$ cat src/rtl/wb_decoder_pkg.sv
// wb_decoder_pkg: bus widths and decoder FSM state encoding
package wb_decoder_pkg;
  localparam int WB_DW = 32;
  localparam int WB_AW = 32;
  typedef enum logic [1:0] {IDLE = 2'd0, ACTIVE = 2'd1, DONE = 2'd2} state_t;
endpackage

$ cat src/rtl/wb_decoder_if.sv
// wb_decoder_if: host Wishbone port plus per-slave strobe/data/ack fan-out
interface wb_decoder_if #(parameter int NUM_SLAVES = 4);
  import wb_decoder_pkg::*;
  logic [WB_AW-1:0] wb_addr;
  logic wb_cyc;
  logic wb_strobe;
  logic wb_we;
  logic [WB_DW-1:0] wb_data;
  logic wb_ack;
  logic wb_err;
  logic [NUM_SLAVES-1:0] s_strobe;
  logic [NUM_SLAVES-1:0] s_ack;
  logic [NUM_SLAVES-1:0][WB_DW-1:0] s_data;
  modport master (
    output wb_addr, wb_cyc, wb_strobe, wb_we, s_data, s_ack,
    input  wb_data, wb_ack, wb_err, s_strobe
  );
  modport slave (
    input  wb_addr, wb_cyc, wb_strobe, wb_we, s_data, s_ack,
    output wb_data, wb_ack, wb_err, s_strobe
  );
endinterface

$ cat src/rtl/wb_decoder_timeout.sv
// wb_decoder_timeout: saturating cycle counter flagging the last allowed cycle
module wb_decoder_timeout #(parameter int TIMEOUT = 16) (
  input  logic clock,
  input  logic reset,
  input  logic load,
  input  logic enable,
  output logic expired
);
  localparam int W = TIMEOUT > 0 ? $clog2(TIMEOUT + 1) : 1;
  logic [W-1:0] tcnt;
  always_ff @(posedge clock)
    if (reset || load) tcnt <= '0;
    else if (enable && tcnt != W'(TIMEOUT)) tcnt <= tcnt + 1'b1;
  assign expired = TIMEOUT != 0 && tcnt == W'(TIMEOUT - 1);
endmodule

$ cat src/rtl/wb_decoder.sv
// wb_decoder: registered Wishbone classic slot decoder with error termination
module wb_decoder
  import wb_decoder_pkg::*;
#(
  parameter int NUM_SLAVES = 4,
  parameter int SEL_LSB = 16,
  parameter int SEL_W = 2,
  parameter int TIMEOUT = 16
) (
  input logic clock,
  input logic reset,
  wb_decoder_if.slave bus
);
  state_t state, state_nx;
  logic [SEL_W-1:0] sel, slot;
  logic req, hit, sel_ack, expired, do_ack, do_err;
  assign req = bus.wb_cyc && bus.wb_strobe;
  assign slot = bus.wb_addr[SEL_LSB +: SEL_W];
  assign hit = int'(slot) < NUM_SLAVES;
  assign sel_ack = bus.s_ack[sel];
  assign bus.s_strobe = (state == ACTIVE && req) ? NUM_SLAVES'(1) << sel : '0;
  wb_decoder_timeout #(.TIMEOUT(TIMEOUT)) u_timeout (
    .clock(clock),
    .reset(reset),
    .load(state != ACTIVE),
    .enable(state == ACTIVE),
    .expired(expired)
  );
  always_comb begin
    state_nx = state;
    do_ack = 1'b0;
    do_err = 1'b0;
    case (state)
      IDLE: if (req) begin
        state_nx = hit ? ACTIVE : DONE;
        do_err = !hit;
      end
      // master abort wins over a same-cycle ack or timeout
      ACTIVE: if (!bus.wb_cyc) state_nx = IDLE;
        else if (sel_ack || expired) begin
          state_nx = DONE;
          do_ack = sel_ack;
          do_err = !sel_ack;
        end
      default: state_nx = IDLE;
    endcase
  end
  always_ff @(posedge clock)
    if (reset) begin
      state <= IDLE;
      sel <= '0;
      bus.wb_ack <= 1'b0;
      bus.wb_err <= 1'b0;
      bus.wb_data <= '0;
    end else begin
      state <= state_nx;
      bus.wb_ack <= do_ack;
      bus.wb_err <= do_err;
      if (do_ack || do_err) bus.wb_data <= do_ack ? bus.s_data[sel] : '0;
      if (state == IDLE && req && hit) sel <= slot;
    end
endmodule

$ cat src/flat_wrapper.sv
// flat-port wrapper written by rule: the top's interface ports become plain ports
module wb_decoder_flat import wb_decoder_pkg::*;
#(
  parameter int NUM_SLAVES = 4,
  parameter int SEL_LSB = 16,
  parameter int SEL_W = 2,
  parameter int TIMEOUT = 16
)
  (clock, reset, bus_wb_addr, bus_wb_cyc, bus_wb_strobe, bus_wb_we, bus_s_data, bus_s_ack, bus_wb_data, bus_wb_ack, bus_wb_err, bus_s_strobe);
  wb_decoder_if #(.NUM_SLAVES(NUM_SLAVES)) bus_i ();
  input logic clock;
  input logic reset;
  input wire logic [$bits(bus_i.wb_addr)-1:0] bus_wb_addr;
  input wire logic [$bits(bus_i.wb_cyc)-1:0] bus_wb_cyc;
  input wire logic [$bits(bus_i.wb_strobe)-1:0] bus_wb_strobe;
  input wire logic [$bits(bus_i.wb_we)-1:0] bus_wb_we;
  input wire logic [$bits(bus_i.s_data)-1:0] bus_s_data;
  input wire logic [$bits(bus_i.s_ack)-1:0] bus_s_ack;
  output wire logic [$bits(bus_i.wb_data)-1:0] bus_wb_data;
  output wire logic [$bits(bus_i.wb_ack)-1:0] bus_wb_ack;
  output wire logic [$bits(bus_i.wb_err)-1:0] bus_wb_err;
  output wire logic [$bits(bus_i.s_strobe)-1:0] bus_s_strobe;
  assign bus_i.wb_addr = bus_wb_addr;
  assign bus_i.wb_cyc = bus_wb_cyc;
  assign bus_i.wb_strobe = bus_wb_strobe;
  assign bus_i.wb_we = bus_wb_we;
  assign bus_i.s_data = bus_s_data;
  assign bus_i.s_ack = bus_s_ack;
  assign bus_wb_data = bus_i.wb_data;
  assign bus_wb_ack = bus_i.wb_ack;
  assign bus_wb_err = bus_i.wb_err;
  assign bus_s_strobe = bus_i.s_strobe;
  wb_decoder #(.NUM_SLAVES(NUM_SLAVES), .SEL_LSB(SEL_LSB), .SEL_W(SEL_W), .TIMEOUT(TIMEOUT)) u_core (.clock(clock), .reset(reset), .bus(bus_i));
endmodule
$ cat config.mk
export PLATFORM = asap7
export DESIGN_NAME = wb_decoder_flat
export DESIGN_NICKNAME = d
export VERILOG_FILES = /design/src/rtl/wb_decoder_pkg.sv /design/src/rtl/wb_decoder_if.sv /design/src/rtl/wb_decoder_timeout.sv /design/src/rtl/wb_decoder.sv /design/src/flat_wrapper.sv
export SDC_FILE = /design/constraint.sdc
export NUM_CORES = 1
export LEC_CHECK = 0
export BUFFER_PORTS_ARGS = -buffer_cell BUFx2_ASAP7_75t_R
export CAP_MARGIN = 10
export CORE_UTILIZATION = 40
export CORNER = TC
export CTS_CLUSTER_SIZE = 24
export DETAILED_ROUTE_END_ITERATION = 8
export HOLD_SLACK_MARGIN = 15.0
export PLACE_DENSITY = 0.81
export SYNTH_ARGS = -nofsm -noshare
export SYNTH_HDL_FRONTEND = slang
export SYNTH_SLANG_ARGS = --single-unit
export TNS_END_PERCENT = 10
$ cat constraint.sdc
# times in ps, capacitances in fF
create_clock -name clock -period 320 [get_ports clock]
set_input_delay 16 -clock clock [delete_from_list [all_inputs] [get_ports clock]]
set_output_delay 16 -clock clock [all_outputs]
set_load 1 [all_outputs]
---- After elaboration in Yosys (flattened, before gate mapping) ----
Index checks and enable logic that the tools add are counted.
cells by class
  shift-type cells ........................ 1
  equal/unequal tests ..................... 6
  reduce and logical (&&, ||, !) cells .... 10
  $add $sub $neg .......................... 1
  muxes and demuxes ....................... 16
  order comparisons ....................... 1
operators with widths
  cell                                                                   number
  32-bit binary-select mux with 2-bit select                             1
  32-bit two-way mux                                                     2
  1-bit two-way mux                                                      7
  2-bit two-way mux                                                      3
  5-bit by 1-bit adder with 5-bit output, second input constant          1
  5-bit by 4-bit equality test with 1-bit output, second input constant  1
  5-bit != test, second input constant                                   1
  1-bit logical AND                                                      4
  4-bit two-way mux                                                      1
  2-bit by 1-bit != test with 1-bit output, second input constant        2
  2-bit case mux with 2 select lines                                     1
  1-bit by 2-bit left shift with 4-bit output, first input constant      1
  1-bit logical OR                                                       3
  2-bit by 3-bit < comparator with 1-bit output, second input constant   1
  3-bit by 2-bit != test with 1-bit output, second input constant        1
  1-bit binary-select mux with 2-bit select                              1
  2-bit by 1-bit equality test with 1-bit output, second input constant  1
  2-bit zero test                                                        1
  2-bit AND reduction                                                    1
  1-bit zero test                                                        1
word-level totals
  flip-flop bits (word level) ............. 43
  logic and storage cells ................. 41
  output and inout port bits .............. 38

---- Logic depth before layout (Yosys ltp) ----
Gate-level depths: netlist of run 1.
  depth after elaboration ................. 7
  mapped depth ............................ 7

---- Modules after synthesis ----
A second synthesis of run 1 with hierarchy kept.
second synthesis, totals
  cells, all modules ...................... 430
  area, all modules ....................... 44.061 sq um
by module, submodules not included
  module              times used  area each (sq um)  sequential area each (sq um)  cells each
  wb_decoder          1           39.526             11.081                        394
  wb_decoder_timeout  1           4.534              1.458                         36

---- Least setup slack after synthesis of run 1 ----
OpenSTA, ideal clock, no wires.
  path kind ............................... register -> register
  start point ............................. register u_core.sel[1]
  end point ............................... register, netlist name u_core.bus.wb_data[15]
  setup slack ............................. 53.8 ps
  path buffers ............................ 2
  arrival time ............................ 245.8 ps
  cell stages (with the launch flop) ...... 8
  clock period less this slack ............ 266.2 ps
  setup time .............................. 20.4 ps
  path through ............................ DFFHQNx1 INVx1 OA211x2 NOR2x1 AND3x1 BUFx3 BUFx3 AO32x1
between the ends
  word-level cells in the longest chain between the ends .. 7
RTL lines
  item                                                           line                                source
  start: declaration                                             wb_decoder.sv:15                    logic [SEL_W-1:0] sel, slot;
  start signal: assignment                                       wb_decoder.sv:60                    if (state == IDLE && req && hit) sel <= slot;
  1-bit binary-select mux with 2-bit select                      wb_decoder.sv:20                    assign sel_ack = bus.s_ack[sel];
  1-bit two-way mux (not written as such)                        wb_decoder.sv:20
  1-bit logical OR / 1-bit zero test (equally long branches)     wb_decoder.sv:40, wb_decoder.sv:43
  1-bit two-way mux                                              wb_decoder.sv:40                    else if (sel_ack || expired) begin
  1-bit two-way mux                                              wb_decoder.sv:39                    ACTIVE: if (!bus.wb_cyc) state_nx = IDLE;
  1-bit two-way mux, on equally long branches                    -
  32-bit two-way mux / 1-bit logical OR (equally long branches)  wb_decoder.sv:59                    if (do_ack || do_err) bus.wb_data <= do_ack ? bus.s_data[sel] : '0;
Several ways; a longest one is shown, not always the timed one. The select of a mux whose other input is x is not followed.
A chain may end at the register's enable or synchronous reset.

---- Final worst setup path of run 1 ----
  start point ............................. register u_core.sel[0]
  end point ............................... register, netlist name u_core.bus.wb_data[13]
between the ends
  word-level cells in the longest chain between the ends .. 7
RTL lines
  item                                                           line
  1-bit binary-select mux with 2-bit select                      wb_decoder.sv:20
  1-bit two-way mux (not written as such)                        wb_decoder.sv:20
  1-bit logical OR / 1-bit zero test (equally long branches)     wb_decoder.sv:40, wb_decoder.sv:43
  1-bit two-way mux                                              wb_decoder.sv:40
  1-bit two-way mux                                              wb_decoder.sv:39
  1-bit two-way mux, on equally long branches                    -
  32-bit two-way mux / 1-bit logical OR (equally long branches)  wb_decoder.sv:59
Several ways; a longest one is shown, not always the timed one. The select of a mux whose other input is x is not followed.

==> results of run 1 <==
[state kept, by name (all words and copies together), names as in the netlist]
register               flops
u_core.bus.wb_ack          1
u_core.bus.wb_data        32
u_core.bus.wb_err          1
u_core.sel                 2
u_core.state               2
u_core.u_timeout.tcnt      5
[routing by layer]
layer	global-route usage [%]	up-vias	wire length [um]
M3	19.0	283	527
M4	3.70	90	149
M1	-	1797	-
M2	18.2	2067	375
M7	0	-	0
M5	4.02	0	86
M6	0	0	0
[worst max-delay path, delay by kind of cell, from the launching register on]
family           cells  cell delay, ps
AO/OA/AOI/OAI        4             167
flip-flops           1              92
AND/OR/NAND/NOR      1              21
[cells by family after synthesis]
logic type | Yosys count
buffers and inverters | 138
and+or+nand+nor | 126
AOI/OAI and AO/OA | 109
DFF | 43
xor gates and xnor gates | 2
[cell type report]
cell class / count / share of cell area (%)
multi-input combinational: 237 / 37.9
sequential: 43 / 20.5
clock inverter: 2 / 0.237
clock buffer: 6 / 0.712
tap: 76 / 3.61
timing repair buffer: 243 / 29.2
inverter: 111 / 7.90
[Yosys cell counts (2+ instances only)]
| cell | count | area share (%) |
|---|---|---|
| AND2x2 | 32 | 6.5 |
| AND3x1 | 9 | 1.8 |
| AND4x1 | 8 | 1.9 |
| AO21x1 | 30 | 6.1 |
| AO32x1 | 28 | 7.6 |
| BUFx2 | 22 | 3.7 |
| BUFx3 | 2 | 0.41 |
| BUFx6f | 2 | 0.68 |
| DFFHQNx1 | 43 | 29 |
| INVx1 | 111 | 11 |
| NAND2x1 | 39 | 8.0 |
| NOR2x1 | 3 | 0.61 |
| OA211x2 | 38 | 10 |
| OA21x2 | 11 | 2.6 |
| OR2x2 | 31 | 6.3 |
[path summary, 6_finish.rpt]
kind | slack (ps) | endpoint | cells past startpoint | from
setup / recovery | 19 | u_core.bus.wb_data[13]$_SDFFE_PP0P_ | 5 | u_core.sel[0]$_SDFFE_PP0P_
hold / removal | 17 | u_core.bus.wb_data[3]$_SDFFE_PP0P_ | 4 | reset
setup reg to reg | 19 | u_core.bus.wb_data[13]$_SDFFE_PP0P_ | 5 | u_core.sel[0]$_SDFFE_PP0P_
hold reg to reg | 59 | u_core.bus.wb_err$_SDFF_PP0_ | 1 | u_core.u_timeout.tcnt[4]$_SDFFE_PP0P_
[power by group through the flow]
stage / Combinational (mW) / Sequential (mW) / Clock [mW]
floorplan: 0.0865 / 0.172 / 0
global placement: 0.122 / 0.172 / 0
detailed placement: 0.123 / 0.172 / 0
CTS: 0.140 / 0.165 / 0.0756
global route: 0.150 / 0.165 / 0.0806
finish: 0.142 / 0.165 / 0.0734
[metrics by stage]
| step | instances | hold slack [ps] |
|---|---|---|
| after floorplan | 418 | 17.9 |
| after global placement | 649 | 46.0 |
| after detailed placement | 649 | 46.4 |
| after CTS | 710 | 15.1 |
| after global routing | 718 | 15.1 |
| final | 718 | 16.7 |
==> flow_summary.ini, run 1 <==
[status]
status = finished clean

[placement]
place_congestion = 0.543
dp_hpwl_um = 863
pre_cts_slack_ps = 25.5
io_buffers = 175
placed_cell_area_um2 = 56.4

[route]
ant_nets = 0
drtIter0Drc = 111
drt_wl_total_um = 1140
dr.pass1.iters = 4
num_vias = 4237
routed_via_density = 5.90
drc = 0
wl_per_cell_um = 1.58

[logic_synthesis]
synth_cell_type_count = 24
synth_area_um2 = 42.9
synthAdderAreaFrac_pct = 0
yosys.area_share.simple_pct = 26.3
synth_comb_area_leader = compound AO/OA/AOI/OAI gates
ys_seq_area_share_pct = 29.2
ys_warn_count = 1
synthXorXnorAreaFrac_pct = 0.748
synth-compound-area-share_pct = 27.3
synth_seq_cells = 43
async_flop_share_pct = 0
synthesis.nets = 587
synth.avg_cell_area_um2 = 0.103
synth_top_flop_cell = DFFHQNx1
syn_inst = 418

[timing]
period_share_pct = 94.0
worst_slew_pin_slew_ps = 144
setup_tns_ps = 0
rsz0062_at_grt = false
finalHoldViolations = 0
layout_setup_ws_ps = 19.1
setup_viol = 0
fin_crit_ps = 301
skew_ps = 6.47
relSlewSlack_pct = 54.9
slew_viol_final = 0
max_freq_mhz = 3320

[worst_setup_path]
path_class = register to register
critical_path_peak_fanout = 27
cp_slowest_cell = DFFHQNx3
cp-end-kind = register
crit_chain = NAND2x1 > OA211x2 > OA22x2 > OA21x2 > AO32x1
cpPeakStageDelay_ps = 92
worstPathRequired_ps = 360
arrival_ps = 341
critPathLaunchType = register

[clock_network]
cts_resized = 0
cts-hold-fix-buffers = 53
cts_tree = built
cts.sinks = 43
clk_latency_ps = 55
htreeDepth = 2
path_clk_slew_ps = 41
clockBufferDepth = 2
cts_buffers = 5
root_buffer = BUFx2
post-cts-setup-buffers = 0

[layout]
drive_gt1_share_pct = 57.5
fin_util_pct = 58.1
diodes = 0
nets = 810
syn_to_final_growth_pct = 43.4
nFillCells = 568
seqCellArea_um2 = 12.6
layout_commonest_cell = BUFx2
mostFrequentLayoutCells = BUFx2, INVx1, DFFHQNx1
multi_input_area_um2 = 23.3
final_area_um2 = 61.5

[die]
chipHeight_um = 12.4
dieWidth_um = 12.4
io_pins = 207
core_um2 = 106
dieArea_um2 = 153
rows = 38
start_util_pct = 40.5

[pwr]
total_power_uw = 380
netSwitchingPower_uw = 110
sw_frac_of_total_pct = 29.0
peakVddDrop_mv = 2.18
comb_power_share_pct = 37.4
p_int_uw = 270
p_clk_share_pct = 19.3
p_leak_nw = 55.1
seq_power_share_pct = 43.3
power.density_mw_per_mm2 = 6190

[grt]
grt-ovfl-total = 0
first_global_vias = 4352
track_usage_pct = 9.19
grt_pass1_wl_um = 1850
grt_max_degree = 65

[worst_hold_path]
min_path_type = primary input to register

[run]
maxCapViolCount = 0
Power figures use the tool's default switching activity.
==> run 2, diff against run 1 <==
Settings changed: CORE_MARGIN set to 1.5.
==> run 2 against run 1 <==
Effect of this change:
- setup slack got worse by 0.63 ps
- total power rose by 11%
- via count rose by 2.4%
- largest cell class unchanged
==> flow_summary.ini, run 2 (synthesis results as in run 1) <==
[layout]
syn_to_final_growth_pct = 44.8
fin_util_pct = 60.3
nFillCells = 565
regMostFlops = u_core.bus.wb_data
largest_reg_flops = 32
top_regs = u_core.bus.wb_data (32), u_core.u_timeout.tcnt (5)
layout_commonest_cell = BUFx2
nets = 813
drive_gt1_share_pct = 57.7
diodes = 0
mostFrequentLayoutCells = BUFx2, INVx1, DFFHQNx1

[grt]
grt-ovfl-total = 0
grt_pass1_wl_um = 1920
track_usage_pct = 8.13
grt_max_degree = 64
first_global_vias = 4247

[die]
dieWidth_um = 13.4
io_pins = 207
dieArea_um2 = 178
rows = 37
chipHeight_um = 13.4
core_um2 = 103
start_util_pct = 41.6

[route]
drc = 0
m2_length_um = 408
m4_length_um = 153
ant_nets = 0
route.m3.wl_um = 556
drt_wl_total_um = 1220
drtIter0Drc = 75
num_vias = 4339
dr.pass1.iters = 3
routed_via_density = 6.03
wl_per_cell_um = 1.70

[worst_setup_path]
critical_path_peak_fanout = 27
path_class = register to register
critPathLaunchType = register
arrival_ps = 342
crit_chain = NAND2x1 > OA211x2 > OA22x2 > OA21x2 > AO32x1
cpPeakStageDelay_ps = 90
cp-end-kind = register
worstPathRequired_ps = 360
cp_slowest_cell = DFFHQNx3

[clock_network]
clk_latency_ps = 56
cts_resized = 0
cts_tree = built
cts_buffers = 5
htreeDepth = 2
post-cts-setup-buffers = 0
root_buffer = BUFx2
clockBufferDepth = 2
cts.sinks = 43
path_clk_slew_ps = 43
cts-hold-fix-buffers = 56

[timing]
finalHoldViolations = 0
slew_viol_final = 0
setup_tns_ps = 0
setup_viol = 0
whs_ps = 17.5
period_share_pct = 94.2
fin_crit_ps = 302
skew_ps = 7.10
layout_setup_ws_ps = 18.5
worst_slew_pin_slew_ps = 130
relSlewSlack_pct = 59.3
rsz0062_at_grt = false
max_freq_mhz = 3320

[placement]
pre_cts_slack_ps = 27.5
dp_hpwl_um = 947
io_buffers = 175
place_congestion = 0.552

[run]
maxCapViolCount = 0

[pwr]
netSwitchingPower_uw = 111
p_clk_share_pct = 27.4
peakVddDrop_mv = 2.94
sw_frac_of_total_pct = 26.3
seq_power_share_pct = 39.0
p_int_uw = 311
comb_power_share_pct = 33.6
p_leak_nw = 56.1
power.density_mw_per_mm2 = 6810

[worst_hold_path]
min_path_type = primary input to register

[status]
status = finished clean
[run 2: path summary, 6_finish.rpt]
| path | start | end | slack [ps] | cells past startpoint |
|---|---|---|---|---|
| hold reg to reg | u_core.u_timeout.tcnt[4]$_SDFFE_PP0P_ | u_core.bus.wb_err$_SDFF_PP0_ | 54 | 1 |
| hold / removal | bus_s_data[49] | u_core.bus.wb_data[17]$_SDFFE_PP0P_ | 18 | 5 |
| setup reg to reg | u_core.sel[0]$_SDFFE_PP0P_ | u_core.bus.wb_data[19]$_SDFFE_PP0P_ | 18 | 5 |
| setup / recovery | u_core.sel[0]$_SDFFE_PP0P_ | u_core.bus.wb_data[19]$_SDFFE_PP0P_ | 18 | 5 |
[run 2: through the flow]
stage	area, um^2	power (mW)	std cells
after CTS	61.6	0.422	712
final	62.1	0.422	719
after global placement	56.4	0.294	648
after floorplan	42.9	0.258	418
after detailed placement	56.4	0.295	648
after global routing	62.1	0.437	719
[run 2: layout make-up]
type | count | area, um^2 | area share, %
Multi-Input combinational cell | 237 | 23.3 | 37.5
Timing Repair Buffer | 246 | 18.1 | 29.2
Inverter | 111 | 4.86 | 7.82
Clock buffer | 8 | 1.08 | 1.74
Tap cell | 74 | 2.16 | 3.48
Sequential cell | 43 | 12.6 | 20.3
[run 2: worst max-delay path, delay by kind of cell, from the launching register on]
kind / cells / cell delay [ps]
compound gates: 4 / 169
flops: 1 / 90
simple gates: 1 / 21
[run 2: per-layer routing]
metal / track usage [%] / up-vias / share of wire (%)
M5: 4.12 / 0 / 8.6
M7: 0 / - / 0
M6: 0 / 0 / 0
M1: - / 1803 / -
M4: 4.41 / 97 / 13
M2: 15.1 / 2131 / 33
M3: 16.2 / 308 / 45
[run 2: power by group through the flow]
stage / Combinational [mW] / Clock [mW] / Sequential, mW
final: 0.142 / 0.116 / 0.165
after global routing: 0.150 / 0.122 / 0.165
after CTS: 0.140 / 0.117 / 0.165
after detailed placement: 0.123 / 0 / 0.172
after global placement: 0.122 / 0 / 0.172
after floorplan: 0.0865 / 0 / 0.172
==> run 3, diff against run 2 <==
Settings changed: BUFFER_PORTS_ARGS -buffer_cell BUFx2_ASAP7_75t_R to not set, DONT_BUFFER_PORTS set to 1, PLACE_DENSITY 0.81 to 0.64.
==> run 3 against run 2 <==
Effect of this change:
- core utilization down 5.9 points
- largest cell class unchanged
- count of clock-buffer cells in the layout is the same
- via count is 5.1% lower
- clock power shrank 26%
- routed wire length grew 6.7%
- sequential share of layout area is 2.2 points higher
==> flow_summary.ini, run 3 (synthesis results as in run 1) <==
[timing]
period_share_pct = 95.9
fin_crit_ps = 307
layout_setup_ws_ps = 13.3
max_freq_mhz = 3260
finalHoldViolations = 0
setup_tns_ps = 0
relSlewSlack_pct = 69.0
rsz0062_at_grt = false
skew_ps = 5.59
setup_viol = 0
slew_viol_final = 0
worst_slew_pin_slew_ps = 99.2

[clock_network]
cts.sinks = 43
cts_buffers = 5
cts_resized = 0
path_clk_slew_ps = 40
htreeDepth = 2
clockBufferDepth = 2
cts_tree = built
root_buffer = BUFx2
post-cts-setup-buffers = 0
clk_latency_ps = 55

[route]
num_vias = 4116
wl_per_cell_um = 2.04
drtIter0Drc = 102
dr.pass1.iters = 3
drc = 0
routed_via_density = 6.44
drt_wl_total_um = 1310
ant_nets = 0

[grt]
grt-ovfl-total = 0
grt_pass1_wl_um = 1800
first_global_vias = 3757
track_usage_pct = 7.76
grt_max_degree = 52

[die]
core_um2 = 103
dieArea_um2 = 178
io_pins = 207
start_util_pct = 41.6
rows = 37
chipHeight_um = 13.4
dieWidth_um = 13.4

[placement]
post-place-cells = 473
pre_cts_slack_ps = 18.0
dp_hpwl_um = 868
io_buffers = 0
place_congestion = 0.523

[layout]
mostFrequentLayoutCells = BUFx2, INVx1, DFFHQNx1
nFillCells = 539
largest_reg_flops = 32
syn_to_final_growth_pct = 30.5
fin_util_pct = 54.3
instances_no_fill = 639
top_regs = u_core.bus.wb_data (32), u_core.u_timeout.tcnt (5)
layout_commonest_cell = BUFx2
nets = 733
diodes = 0
drive_gt1_share_pct = 51.7
regMostFlops = u_core.bus.wb_data

[worst_setup_path]
r2r-end = u_core.bus.wb_data[22]$_SDFFE_PP0P_
reg2reg_slack_ps = 13
worstPathRequired_ps = 374
r2r-start = u_core.sel[0]$_SDFFE_PP0P_
endpoint = u_core.bus.wb_data[22]$_SDFFE_PP0P_
path_class = register to register
crit_path_frequent_cell = BUFx2
cp_slowest_cell = DFFHQNx3
cpPeakStageDelay_ps = 94
path_delay_family = buffers and inverters
cp-end-kind = register
arrival_ps = 361
critPathLaunchType = register
crit_chain = BUFx6f > NAND2x1 > BUFx2 > OA211x2 > BUFx2 > INVx1 > BUFx2 > AO32x1
path_depth = 8
path_buf_inv = 5
reg2reg_depth = 8
critical_path_peak_fanout = 51
crit_start = u_core.sel[0]$_SDFFE_PP0P_

[run]
maxCapViolCount = 0

[status]
status = finished clean

[pwr]
netSwitchingPower_uw = 111
p_leak_nw = 48.0
power.density_mw_per_mm2 = 7040
p_int_uw = 283
comb_power_share_pct = 36.2
sw_frac_of_total_pct = 28.2
seq_power_share_pct = 41.9
peakVddDrop_mv = 2.34
p_clk_share_pct = 21.9

[worst_hold_path]
min_path_type = primary input to register
worstHoldPathCells = 5
run 3: changes by cell type in the layout (fill, tap and decap cells not counted):
cell / before / now
BUFx2: 244 / 164
OA21x2: 11 / 12
BUFx3: 7 / 6
BUFx24: 1 / 0
BUFx6f: 1 / 2
run 3: layout make-up:
class                           instances  area [um^2]  share of cell area (%)
Multi-Input combinational cell        238         23.4                    41.8
Tap cell                               74         2.16                    3.86
Sequential cell                        43         12.6                    22.5
Inverter                              111         4.86                    8.67
Clock buffer                            8        0.714                    1.28
Timing Repair Buffer                  165         12.3                    21.9
run 3: how the worst min path moves through the flow:
stage	slack, ps	end	start
6_report	16	u_core.bus.wb_data[5]$_SDFFE_PP0P_	bus_s_data[5]
5_1_grt	15	u_core.bus.wb_data[13]$_SDFFE_PP0P_	bus_s_data[77]
2_1_floorplan	18	u_core.state[1]$_SDFFE_PP0P_	bus_wb_cyc
4_1_cts	-3	u_core.bus.wb_data[15]$_SDFFE_PP0P_	bus_s_data[47]
3_3_place_gp	19	u_core.state[1]$_SDFFE_PP0P_	bus_wb_cyc
3_5_place_dp	19	u_core.state[1]$_SDFFE_PP0P_	bus_wb_cyc
run 3: per-stage QoR:
| step | power, mW | hold slack, ps | cell area [um^2] |
|---|---|---|---|
| 2_1_floorplan | 0.258 | 17.9 | 42.9 |
| 3_3_place_gp | 0.263 | 18.9 | 43.7 |
| 3_5_place_dp | 0.263 | 19.4 | 43.7 |
| 4_1_cts | 0.377 | -3.14 | 51.9 |
| 5_1_grt | 0.407 | 14.8 | 56.0 |
| 6_report | 0.394 | 16.1 | 56.0 |
run 3: worst reg2reg max path, stage by stage, from the launching register on:
cell and delay (ps):
DFFHQNx3 94, BUFx6f 41, NAND2x1 53, BUFx2 23, OA211x2 25, BUFx2 18
INVx1 6, BUFx2 17, AO32x1 28
run 3: timing repair:
item / CTS / global route
endpoints found under the setup margin: 0 / 27
hold buffers: 102 / 55
hold endpoints to repair: 38 / 27
run 3: power by group through the flow:
stage | logic (mW) | registers [mW] | clock network, mW
4_1_cts | 0.124 | 0.165 | 0.0880
5_1_grt | 0.150 | 0.165 | 0.0922
2_1_floorplan | 0.0865 | 0.172 | 0
3_3_place_gp | 0.0901 | 0.172 | 0
6_report | 0.142 | 0.165 | 0.0863
3_5_place_dp | 0.0909 | 0.172 | 0
run 3: layer usage:
metal	GRT usage (%)	share of wire [%]	routed length [um]	vias to the layer above
M1	-	-	-	1645
M2	14.8	33	435	2076
M3	15.2	46	600	291
M4	4.02	11	148	104
M5	4.15	9.3	122	0
M6	0	0	0	0
M7	0	0	0	-
